## src/rtl/tx_if.sv

```systemverilog
// Host-side write bus of the UART transmitter: data, write strobe and status.
interface tx_if #(
    parameter int WIDTH_DATA = 8
);
    logic [WIDTH_DATA-1:0] i_data;
    logic                  i_we;
    logic                  o_rdy;
    logic                  o_busy;

    modport master (
        output i_data,
        output i_we,
        input  o_rdy,
        input  o_busy
    );

    modport slave (
        input  i_data,
        input  i_we,
        output o_rdy,
        output o_busy
    );
endinterface

```

## src/rtl/tx.sv

```systemverilog
// UART transmitter: start bit, LSB-first data, optional parity, stop bits,
// paced by rising edges of an external baud clock, with a one-deep holding register.
module tx #(
    parameter int WIDTH_DATA = 8,
    parameter int STOP_BITS  = 1,
    parameter int PARITY     = 0
) (
    input  logic i_clk,
    input  logic i_nrst,
    input  logic clk_tx,
    tx_if.slave  bus,
    output logic o_srst_clk,
    output logic o_tx
);

    typedef enum logic [2:0] {
        IDLE,
        START,
        DATA,
        PAR,
        STOP
    } state_t;

    localparam logic [2:0] LAST_BIT  = 3'(WIDTH_DATA - 1);
    localparam logic       LAST_STOP = 1'(STOP_BITS - 1);

    state_t                state_q, state_d;
    logic [1:0]            sample_q;
    logic                  ev_pe;
    logic                  valid_q, valid_d;
    logic [WIDTH_DATA-1:0] hold_q, hold_d;
    logic [WIDTH_DATA-1:0] shift_q, shift_d;
    logic                  par_q, par_d;
    logic [2:0]            bitcnt_q, bitcnt_d;
    logic                  stopcnt_q, stopcnt_d;
    logic                  tx_q, tx_d;
    logic                  srst_q, srst_d;
    logic                  xfer;

    function automatic logic parity_of(input logic [WIDTH_DATA-1:0] d);
        return (PARITY == 2) ? ~(^d) : (^d);
    endfunction

    assign ev_pe = sample_q[0] & ~sample_q[1];

    // Frame sequencer; xfer moves the held byte into the shifter.
    always_comb begin
        state_d   = state_q;
        shift_d   = shift_q;
        par_d     = par_q;
        bitcnt_d  = bitcnt_q;
        stopcnt_d = stopcnt_q;
        tx_d      = tx_q;
        srst_d    = 1'b0;
        xfer      = 1'b0;
        case (state_q)
            IDLE: begin
                tx_d = 1'b1;
                if (valid_q) begin
                    xfer    = 1'b1;
                    srst_d  = 1'b1;
                    tx_d    = 1'b0;
                    state_d = START;
                end
            end
            START: begin
                if (ev_pe) begin
                    tx_d     = shift_q[0];
                    shift_d  = shift_q >> 1;
                    bitcnt_d = '0;
                    state_d  = DATA;
                end
            end
            DATA: begin
                if (ev_pe) begin
                    if (bitcnt_q != LAST_BIT) begin
                        tx_d     = shift_q[0];
                        shift_d  = shift_q >> 1;
                        bitcnt_d = bitcnt_q + 3'd1;
                    end else if (PARITY != 0) begin
                        tx_d    = par_q;
                        state_d = PAR;
                    end else begin
                        tx_d      = 1'b1;
                        stopcnt_d = 1'b0;
                        state_d   = STOP;
                    end
                end
            end
            PAR: begin
                if (ev_pe) begin
                    tx_d      = 1'b1;
                    stopcnt_d = 1'b0;
                    state_d   = STOP;
                end
            end
            STOP: begin
                if (ev_pe) begin
                    if (stopcnt_q != LAST_STOP) begin
                        stopcnt_d = stopcnt_q + 1'b1;
                    end else if (valid_q) begin
                        // Baud generator is already aligned, so no restart pulse here.
                        xfer    = 1'b1;
                        tx_d    = 1'b0;
                        state_d = START;
                    end else begin
                        state_d = IDLE;
                    end
                end
            end
            default: begin
                state_d = IDLE;
                tx_d    = 1'b1;
            end
        endcase
        if (xfer) begin
            shift_d = hold_q;
            par_d   = parity_of(hold_q);
        end
    end

    // A write in the transfer cycle is refused since o_rdy is still low.
    always_comb begin
        valid_d = valid_q;
        hold_d  = hold_q;
        if (xfer) begin
            valid_d = 1'b0;
        end else if (bus.i_we && !valid_q) begin
            valid_d = 1'b1;
            hold_d  = bus.i_data;
        end
    end

    always_ff @(posedge i_clk or negedge i_nrst) begin
        if (!i_nrst) begin
            sample_q  <= 2'b00;
            state_q   <= IDLE;
            valid_q   <= 1'b0;
            bitcnt_q  <= '0;
            stopcnt_q <= 1'b0;
            tx_q      <= 1'b1;
            srst_q    <= 1'b0;
        end else begin
            sample_q  <= {sample_q[0], clk_tx};
            state_q   <= state_d;
            valid_q   <= valid_d;
            bitcnt_q  <= bitcnt_d;
            stopcnt_q <= stopcnt_d;
            tx_q      <= tx_d;
            srst_q    <= srst_d;
        end
    end

    always_ff @(posedge i_clk) begin
        hold_q  <= hold_d;
        shift_q <= shift_d;
        par_q   <= par_d;
    end

    assign bus.o_rdy  = ~valid_q;
    assign bus.o_busy = (state_q != IDLE) | valid_q;
    assign o_tx       = tx_q;
    assign o_srst_clk = srst_q;

endmodule

```

## src/flat_wrapper.sv

```systemverilog
// flat-port wrapper written by rule: the top's interface ports become plain ports
module tx_flat 
#(
    parameter int WIDTH_DATA = 8,
    parameter int STOP_BITS  = 1,
    parameter int PARITY     = 0
)
  (i_clk, i_nrst, clk_tx, o_srst_clk, o_tx, bus_i_data, bus_i_we, bus_o_rdy, bus_o_busy);
  tx_if #(.WIDTH_DATA(WIDTH_DATA)) bus_i ();
  input  logic i_clk;
  input  logic i_nrst;
  input  logic clk_tx;
  output logic o_srst_clk;
  output logic o_tx;
  input wire logic [$bits(bus_i.i_data)-1:0] bus_i_data;
  input wire logic [$bits(bus_i.i_we)-1:0] bus_i_we;
  output wire logic [$bits(bus_i.o_rdy)-1:0] bus_o_rdy;
  output wire logic [$bits(bus_i.o_busy)-1:0] bus_o_busy;
  assign bus_i.i_data = bus_i_data;
  assign bus_i.i_we = bus_i_we;
  assign bus_o_rdy = bus_i.o_rdy;
  assign bus_o_busy = bus_i.o_busy;
  tx #(.WIDTH_DATA(WIDTH_DATA), .STOP_BITS(STOP_BITS), .PARITY(PARITY)) u_core (.i_clk(i_clk), .i_nrst(i_nrst), .clk_tx(clk_tx), .bus(bus_i), .o_srst_clk(o_srst_clk), .o_tx(o_tx));
endmodule
```

## config.mk

```make
export PLATFORM = ihp-sg13g2
export DESIGN_NAME = tx_flat
export DESIGN_NICKNAME = d
export VERILOG_FILES = /design/src/rtl/tx_if.sv /design/src/rtl/tx.sv /design/src/flat_wrapper.sv
export SDC_FILE = /design/constraint.sdc
export NUM_CORES = 1
export LEC_CHECK = 0
export ABC_CLOCK_PERIOD_IN_PS = 1400
export BUFFER_PORTS_ARGS = -buffer_cell sg13g2_buf_2
export CORE_MARGIN = 17
export CORE_UTILIZATION = 57
export CTS_CLUSTER_DIAMETER = 120
export DETAILED_ROUTE_END_ITERATION = 16
export PLACE_DENSITY_LB_ADDON = 0.3
export REMOVE_ABC_BUFFERS = 1
export SLEW_MARGIN = 10
export SYNTH_ARGS = -nofsm -noshare
export SYNTH_HDL_FRONTEND = slang
export SYNTH_SLANG_ARGS = --single-unit
```

## constraint.sdc

```tcl
create_clock -name i_clk -period 1.4 [get_ports i_clk]
set_input_delay 0.28 -clock i_clk [delete_from_list [all_inputs] [get_ports i_clk]]
set_output_delay 0.28 -clock i_clk [all_outputs]
set_load 0.03 [all_outputs]
```

==> results of run 1 <==
final timing paths:
check	start	end	slack, ps
worst min register to register	u_core.sample_q[0]$_DFF_PN0_	u_core.sample_q[1]$_DFF_PN0_	240
min in group asynchronous	i_nrst	u_core.sample_q[1]$_DFF_PN0_	260
worst max register to register	u_core.state_q[1]$_DFFE_PN0P_	u_core.shift_q[1]$_DFFE_PP_	250
max in group asynchronous	i_nrst	u_core.valid_q$_DFFE_PN0P_	850
worst max-delay path	u_core.state_q[2]$_DFFE_PN0P_	bus_o_busy	210
worst min-delay path	clk_tx	u_core.sample_q[0]$_DFF_PN0_	150
layer usage:
metal	vias up	track usage, %	share of wire (%)
Metal1	551	-	-
Metal2	468	14.62	55
Metal3	19	8.745	43
Metal4	2	0	1.9
Metal5	-	0	0.11
final cells by class:
type / count / area [µm²]
Multi-Input combinational cell: 87 / 976.1
Clock inverter: 1 / 5.443
Timing Repair Buffer: 23 / 194.1
Sequential cell: 27 / 1323
Inverter: 11 / 59.88
Fill cell: 183 / 1199
Clock buffer: 5 / 45.36
Tie cell: 16 / 116.1
synthesized netlist by cell type:
cell type,instances
nor4_1,2
a221oi_1,6
nor3_2,1
tiehi,1
nor3_1,8
nor2b_1,2
nor2_1,7
buf_4,1
a22oi_1,3
dfrbpq_1,27
or3_1,6
nand3_1,3
a21oi_1,7
or2_2,1
inv_1,11
nand2b_1,2
mux2_1,9
and2_1,1
or3_2,2
buf_8,1
nor2_2,1
xnor2_1,1
nand2b_2,1
buf_1,3
o21ai_1,9
and3_1,9
buf_2,2
nand2_1,6
logic make-up after synthesis:
family	share of synthesized area, %
simple gates	21.83
flops	54.12
compound gates	10.83
buf+inv	5.642
mux	6.682
xor+xnor	0.5939
other cells	0.2970
critical path, stage by stage, from the launching register on:
cell and delay [ps]:
dfrbpq_1 280, buf_1 190, nor2_1 80, nand2_1 40, buf_2 110
power by group through the flow:
stage | combinational [mW] | clock [mW] | sequential [mW]
after floorplan | 0.568 | 0 | 1.61
final | 0.756 | 0.230 | 1.62
after CTS | 0.757 | 0.234 | 1.62
after detailed placement | 0.749 | 0 | 1.64
after global routing | 0.845 | 0.263 | 1.64
after global placement | 0.728 | 0 | 1.62
through the flow:
stage	util, %	worst slack [ps]	std cells	hold slack (ps)
2_1_floorplan	-	442.0	141	209.6
3_3_place_gp	68.10	339.8	164	218.7
3_5_place_dp	68.10	309.7	164	220.2
4_1_cts	69.40	206.4	170	150.8
5_1_grt	69.40	121.3	170	123.9
6_report	69.40	208.6	170	151.7
flip-flops by register name, summed over array words and instances (netlist names):
register and count:
u_core.bitcnt_q 3, u_core.o_tx 1, u_core.sample_q 2, u_core.state_q 3
u_core.valid_q 1, u_core.shift_q 8, u_core.o_srst_clk 1, u_core.hold_q 8
==> run_results.csv, run 1 <==
group,metric,value,unit
status,status,"complete, no violations",
hold_path,worstHoldPathCells,1,
timing,fin_crit_sh,85.10,%
drt,dr_wl_metal3,1.556,mm
critical_path,critical_path_class,"reg -> out",
drt,first_pass_iters,4,
drt,wl,3.606,mm
place,dpl_cell_area,2669,µm²
finish,layout-drive-gt1-share,15.29,%
place,place_congestion,0.4907,
timing,post-route-min-period,1191,ps
floorplanning,dieArea,9896,µm²
power_and_ir_drop,power.total,2.602,mW
drt,wl_metal4,68,µm
power_and_ir_drop,switching_power,676.6,µW
cts,cts_max_path_buffers,2,
critical_path,critical_path_required,1120,ps
finish,n_antenna_cell,0,
critical_path,critical_path_peak_fanout,8,
cts,clk_pin_slew_worst_paths,80,ps
finish,final_area,2720,µm²
synthesis,synthTopCellsByArea,"dfrbpq_1 54%, mux2_1 6.7%, and3_1 4.7%",
global_route,grt_pass1_vias,1097,
drt,viasPerCell,6.118,
critical_path,endpoint_kind,"primary output",
critical_path,start_kind,"register",
drt,wl_metal2,1.977,mm
cts,clock_latency,210,ps
cts,ctsResizeCount,0,
hold_path,hold_class,"in -> reg",
cts,cts_max_level,2,
finish,final_common_cell,"dfrbpq_1",
run,drv_cap,0,
floorplanning,fp.dieW,99.48,µm
floorplanning,rows,16,
cts,cts_tree,"done",
synthesis,ys_seq_elements,27,
power_and_ir_drop,vdd_ir_drop_max,8.635,mV
place,io_buffers,15,
drt,drtAntennaViolNets,0,
global_route,antenna_found_initial,0,
place,post-dp-hpwl,2.778,mm
timing,rsz0062_at_grt,"false",
synthesis,synth_cells,133,
global_route,grt_overflow,0,
timing,drv_fanout,0,
timing,setup_tns,0,ps
cts,cts_buffers,5,
drt,drc_errors,0,
timing,setup_viol,0,
synthesis,synthesis.area,2444,µm²
synthesis,ys_seq_area_share,54.12,%
power_and_ir_drop,leakage,87.70,nW
finish,fin_nets,183,
floorplanning,die_h,99.48,µm
cts,ctsHoldBuffers,0,
global_route,grt_max_degree,9,
floorplanning,ioPinCount,16,
floorplanning,taps,0,
timing,hold_viol,0,
synthesis,ys_warn_count,1,
drt,drt_iter0_drc,33,
floorplanning,coreArea,3919,µm²
power_and_ir_drop,p_sw_share,26.00,%
synthesis,yosys.area.top_type,"dfrbpq_1",
critical_path,ff2ff_path_depth,4,
power_and_ir_drop,powerDensity,956.6,nW/µm²
power_and_ir_drop,p_clk_share,8.8,%
power_and_ir_drop,p_int,1.925,mW
global_route,grt_pass1_wl,6.076,mm
cts,cts-root-buf,"buf_2",
timing,timing.max_slew.rel_slack,88.05,%
cts,cts.sinks,27,
power_and_ir_drop,pwr-share-comb,29.0,%
timing,tightest_slew,299.7,ps
timing,final_max_slew_viol_count,0,
cts,cts_setup_buffers,0,
finish,final_cell_mix,"27 x dfrbpq_1, 20 x buf_2, 16 x tiehi",
global_route,grtUsageTotal,5.663,%
floorplanning,start_util,62.36,%
timing,max_freq,839.3,MHz
power_and_ir_drop,seqPwrFrac,62.1,%
synthesis,yosys.cell_types.count,28,
timing,finalClockSkew,4.455,ps
critical_path,cp.arrival,910,ps
drt,vias,1040,
synthesis,avgSynthCellArea,18.38,µm²
finish,syn_to_final_growth,11.28,%
drt,routedWlPerCell,21.21,µm
synthesis,netlist.area_leader.share,54.12,%
(Power assumes the default switching activity.)
==> run 2, diff against run 1 <==
Settings changed: CORE_UTILIZATION 57 to 59, CTS_BUF_LIST set to sg13g2_buf_8, RECOVER_POWER set to 100.
==> run_results.csv, run 2 (synthesized netlist as in run 1, its figures left out) <==
group,metric,value,unit
timing,final_max_slew_viol_count,0,
power_and_ir_drop,power.total,2.822,mW
global_route,grt_pass1_wl,6.501,mm
drt,drtAntennaViolNets,0,
floorplanning,start_util,63.30,%
drt,first_pass_iters,4,
finish,reg_top3,"u_core.hold_q (8), u_core.shift_q (8)",
power_and_ir_drop,vdd_ir_drop_max,5.900,mV
cts,ctsHoldBuffers,0,
timing,tightest_slew,282.8,ps
power_and_ir_drop,seqPwrFrac,57.8,%
floorplanning,rows,16,
critical_path,endpoint_kind,"register",
cts,ctsResizeCount,0,
power_and_ir_drop,switching_power,705.9,µW
timing,worst_slack,233.0,ps
hold_path,hold_class,"reg -> reg",
timing,whs,226.2,ps
floorplanning,dieArea,9675,µm²
floorplanning,coreArea,3861,µm²
timing,finalClockSkew,1.398,ps
finish,final_cell_mix,"27 x dfrbpq_1, 16 x tiehi, 12 x inv_1",
power_and_ir_drop,p_sw_share,25.01,%
cts,cts_tree,"done",
global_route,antenna_found_initial,0,
timing,hold_viol,0,
cts,cts_max_level,2,
critical_path,critical_path_required,1420,ps
timing,rsz0062_at_grt,"false",
timing,setup_viol,0,
finish,layout-drive-gt1-share,11.24,%
cts,cts-root-buf,"buf_8",
floorplanning,die_h,98.36,µm
timing,drv_fanout,0,
global_route,grtUsageTotal,6.225,%
run,drv_cap,0,
power_and_ir_drop,leakage,85.71,nW
drt,wl_metal4,241,µm
place,post-dp-hpwl,2.986,mm
floorplanning,taps,0,
global_route,grt_max_degree,9,
power_and_ir_drop,p_int,2.116,mW
cts,cts.sinks,27,
timing,fin_crit_sh,83.36,%
critical_path,critical_path_peak_fanout,8,
drt,drc_errors,0,
floorplanning,ioPinCount,16,
power_and_ir_drop,powerDensity,1019,nW/µm²
finish,syn_to_final_growth,13.29,%
timing,setup_tns,0,ps
place,place_congestion,0.4956,
critical_path,start_kind,"register",
finish,final_area,2769,µm²
critical_path,cp.arrival,1190,ps
drt,wl_metal2,2.017,mm
drt,viasPerCell,6.178,
cts,clock_latency,140,ps
cts,cts_max_path_buffers,2,
finish,fillers,168,
drt,drt_iter0_drc,60,
critical_path,critical_path_class,"reg -> reg",
cts,cts_setup_buffers,0,
power_and_ir_drop,pwr-share-comb,26.8,%
drt,routedWlPerCell,22.56,µm
timing,timing.max_slew.rel_slack,88.72,%
finish,final_common_cell,"dfrbpq_1",
timing,max_freq,856.9,MHz
critical_path,r2r_setup_slack,230,ps
power_and_ir_drop,p_clk_share,15.4,%
timing,post-route-min-period,1167,ps
cts,clk_pin_slew_worst_paths,30,ps
floorplanning,fp.dieW,98.36,µm
cts,cts_buffers,5,
finish,fin_nets,182,
finish,n_antenna_cell,0,
place,io_buffers,15,
status,status,"complete, no violations",
drt,wl,3.812,mm
place,dpl_cell_area,2662,µm²
drt,vias,1044,
drt,dr_wl_metal3,1.553,mm
global_route,grt_pass1_vias,1084,
place,post-place-ws,270.4,ps
global_route,grt_overflow,0,
-- run 2: changes by cell type in the layout (fill, tap and decap cells not counted), sizes merged --
| cell | delta |
|---|---|
| buf | -1 |
-- run 2: cell type report --
type	count	area (µm²)	share of cell area [%]
inverters	11	59.88	2.163
clock buffers	5	117.9	4.260
multi-input cells	87	967.1	34.93
clock inverters	1	5.443	0.1966
flip-flops and latches	27	1323	47.77
repair buffers	22	179.6	6.488
tie cells	16	116.1	4.194
-- run 2: power by group through the flow --
| stage | clock network (mW) | logic (mW) | registers, mW |
|---|---|---|---|
| 2_1_floorplan | 0 | 0.568 | 1.61 |
| 3_3_place_gp | 0 | 0.728 | 1.62 |
| 3_5_place_dp | 0 | 0.762 | 1.64 |
| 4_1_cts | 0.443 | 0.769 | 1.63 |
| 5_1_grt | 0.478 | 0.846 | 1.67 |
| 6_report | 0.434 | 0.756 | 1.63 |
-- run 2: metal layers --
metal   part of all wire [%]  vias up  GRT usage [%]
Metal5                     0        -              0
Metal1                     -      554              -
Metal2                    53      446          16.48
Metal3                    41       44          8.820
Metal4                   6.3        0         0.6715
-- run 2: worst max-delay path, cell delays in order (launching register included) --
cell      delay [ps]
dfrbpq_1         270
xnor2_1          180
nor3_2           160
buf_1            170
a221oi_1         100
or3_1            170
-- run 2: path summary, 6_finish.rpt --
path                                                from                             end  cells after the start
setup / recovery           u_core.state_q[0]$_DFFE_PN0P_     u_core.shift_q[5]$_DFFE_PP_                      5
hold / removal              u_core.sample_q[0]$_DFF_PN0_    u_core.sample_q[1]$_DFF_PN0_                      0
setup reg to reg           u_core.state_q[0]$_DFFE_PN0P_     u_core.shift_q[5]$_DFFE_PP_                      5
hold reg to reg             u_core.sample_q[0]$_DFF_PN0_    u_core.sample_q[1]$_DFF_PN0_                      0
max in group asynchronous                         i_nrst  u_core.bitcnt_q[1]$_DFFE_PN0P_                      2
min in group asynchronous                         i_nrst     u_core.o_srst_clk$_DFF_PN0_                      1
-- run 2: through the flow --
step | cells | utilization, %
4_1_cts | 169 | 72.13
6_report | 169 | 71.71
3_3_place_gp | 163 | 68.94
3_5_place_dp | 163 | 68.94
5_1_grt | 169 | 71.71
2_1_floorplan | 141 | -
==> run 3, diff against run 2 <==
Settings changed: ABC_CLOCK_PERIOD_IN_PS 1400 to 1200.
Clock period 1.4 ns to 1.2 ns, I/O delays scaled along.
==> run_results.csv, run 3 (synthesized netlist as in run 1, its figures left out) <==
group,metric,value,unit
finish,layout-drive-gt1-share,12.35,%
drt,wl,3.532,mm
cts,cts.sinks,27,
timing,setup_tns,0,ps
drt,drt_iter0_drc,52,
timing,max_freq,882.7,MHz
place,place_congestion,0.4977,
timing,timing.max_slew.rel_slack,90.01,%
drt,drc_errors,0,
critical_path,worstPathCellList,"or2_2 -> nor2_2 -> buf_1 -> and3_1 -> or3_1",
timing,setup_viol,0,
finish,seq_area,1323,µm²
cts,clock_latency,140,ps
finish,syn_to_final_growth,14.11,%
floorplanning,dieArea,9675,µm²
critical_path,critical_path_required,1230,ps
drt,vias,1023,
status,status,"complete, no violations",
drt,drtAntennaViolNets,0,
finish,fillers,187,
place,post-dp-hpwl,2.757,mm
floorplanning,start_util,63.30,%
hold_path,hold_start,"clk_tx",
finish,final_cell_mix,"27 x dfrbpq_1, 16 x tiehi, 12 x inv_1, 12 x buf_1, 10 x buf_2",
hold_path,hold_path_end,"u_core.sample_q[0]$_DFF_PN0_",
floorplanning,rows,16,
power_and_ir_drop,leakage,80.15,nW
place,post-place-ws,83.57,ps
cts,cts-root-buf,"buf_8",
power_and_ir_drop,vdd_ir_drop_max,5.851,mV
cts,clk_pin_slew_worst_paths,30,ps
timing,fin_crit_sh,94.41,%
global_route,grt_pass1_vias,1045,
timing,hold_viol,0,
hold_path,hold_class,"in -> reg",
critical_path,critical_path_class,"reg -> reg",
finish,final_common_cell,"dfrbpq_1",
critical_path,start_kind,"register",
global_route,grt_pass1_wl,5.911,mm
hold_path,worstHoldPathCells,1,
drt,first_pass_iters,4,
timing,post-route-min-period,1133,ps
floorplanning,fp.dieW,98.36,µm
cts,cts_max_level,2,
power_and_ir_drop,powerDensity,1169,nW/µm²
critical_path,cpLargestDelayFamily,"simple AND/OR/NAND/NOR gates",
critical_path,ff2ff_path_depth,5,
global_route,grt_max_degree,9,
cts,cts_buffers,5,
drt,viasPerCell,6.018,
finish,fin_nets,183,
critical_path,crit_buf_inv,1,
finish,n_antenna_cell,0,
floorplanning,ioPinCount,16,
timing,rsz0062_at_grt,"false",
finish,fin_util,72.23,%
place,io_buffers,15,
critical_path,r2r_setup_slack,70,ps
run,drv_cap,0,
finish,multi_input_area,974.3,µm²
timing,finalClockSkew,2.278,ps
global_route,grtUsageTotal,5.647,%
cts,cts_tree,"done",
floorplanning,die_h,98.36,µm
timing,tightest_slew,250.4,ps
timing,worst_slack,67.05,ps
critical_path,rr_endpoint,"u_core.shift_q[2]$_DFFE_PP_",
critical_path,endpoint_kind,"register",
timing,drv_fanout,0,
critical_path,cpMaxStageDelayCell,"dfrbpq_1",
critical_path,cp.arrival,1160,ps
drt,routedWlPerCell,20.78,µm
timing,final_max_slew_viol_count,0,
global_route,antenna_found_initial,0,
critical_path,slowest_delay,240,ps
floorplanning,taps,0,
floorplanning,coreArea,3861,µm²
global_route,grt_overflow,0,
cts,ctsResizeCount,0,
critical_path,critical_path_peak_fanout,8,
cts,cts_max_path_buffers,2,
finish,reg_top3,"u_core.hold_q (8), u_core.shift_q (8)",
critical_path,r2r_start,"u_core.state_q[0]$_DFFE_PN0P_",
==> run 3: through the flow <==
| stage | area (µm²) | hold WS [ps] | cells | power, mW |
|---|---|---|---|---|
| 6_report | 2789 | 185.5 | 170 | 3.260 |
| 5_1_grt | 2789 | 176.0 | 170 | 3.446 |
| 4_1_cts | 2785 | 181.4 | 169 | 3.289 |
| 3_5_place_dp | 2662 | 222.2 | 163 | 2.781 |
| 3_3_place_gp | 2662 | 218.2 | 163 | 2.745 |
| 2_1_floorplan | 2475 | 209.6 | 141 | 2.538 |
==> run 3: per-layer routing <==
| layer | wire [µm] | GRT usage (%) |
|---|---|---|
| Metal5 | 0 | 0 |
| Metal4 | 94 | 0 |
| Metal3 | 1617 | 9.207 |
| Metal2 | 1820 | 13.95 |
==> run 3: worst max path at each step <==
| stage | start | endpoint | depth (start not counted) |
|---|---|---|---|
| global route | u_core.state_q[0]$_DFFE_PN0P_ | u_core.shift_q[2]$_DFFE_PP_ | 5 |
| finish | u_core.state_q[0]$_DFFE_PN0P_ | u_core.shift_q[2]$_DFFE_PP_ | 5 |
| floorplan | u_core.state_q[2]$_DFFE_PN0P_ | u_core.shift_q[1]$_DFFE_PP_ | 3 |
| detailed placement | u_core.state_q[0]$_DFFE_PN0P_ | u_core.shift_q[2]$_DFFE_PP_ | 5 |
| global placement | u_core.state_q[0]$_DFFE_PN0P_ | u_core.shift_q[2]$_DFFE_PP_ | 5 |
| CTS | u_core.state_q[0]$_DFFE_PN0P_ | u_core.shift_q[2]$_DFFE_PP_ | 5 |
==> run 3: final cells by class <==
class,count,area share (%)
clock inverter,1,0.1952
tie,16,4.164
sequential,27,47.43
clock buffer,5,4.229
inverter,11,2.147
timing repair buffer,23,6.897
multi-input combinational,87,34.94
==> run 3: power by group <==
| part | switching (mW) | internal, mW | total (mW) |
|---|---|---|---|
| registers | 0.140 | 1.75 | 1.89 |
| logic | 0.457 | 0.405 | 0.862 |
| clock network | 0.197 | 0.310 | 0.507 |
==> run 3: timing repair <==
item | CTS | global route
setup buffers | 0 | 1
endpoints found under the setup margin | 0 | 7
hold buffers | 0 | 0
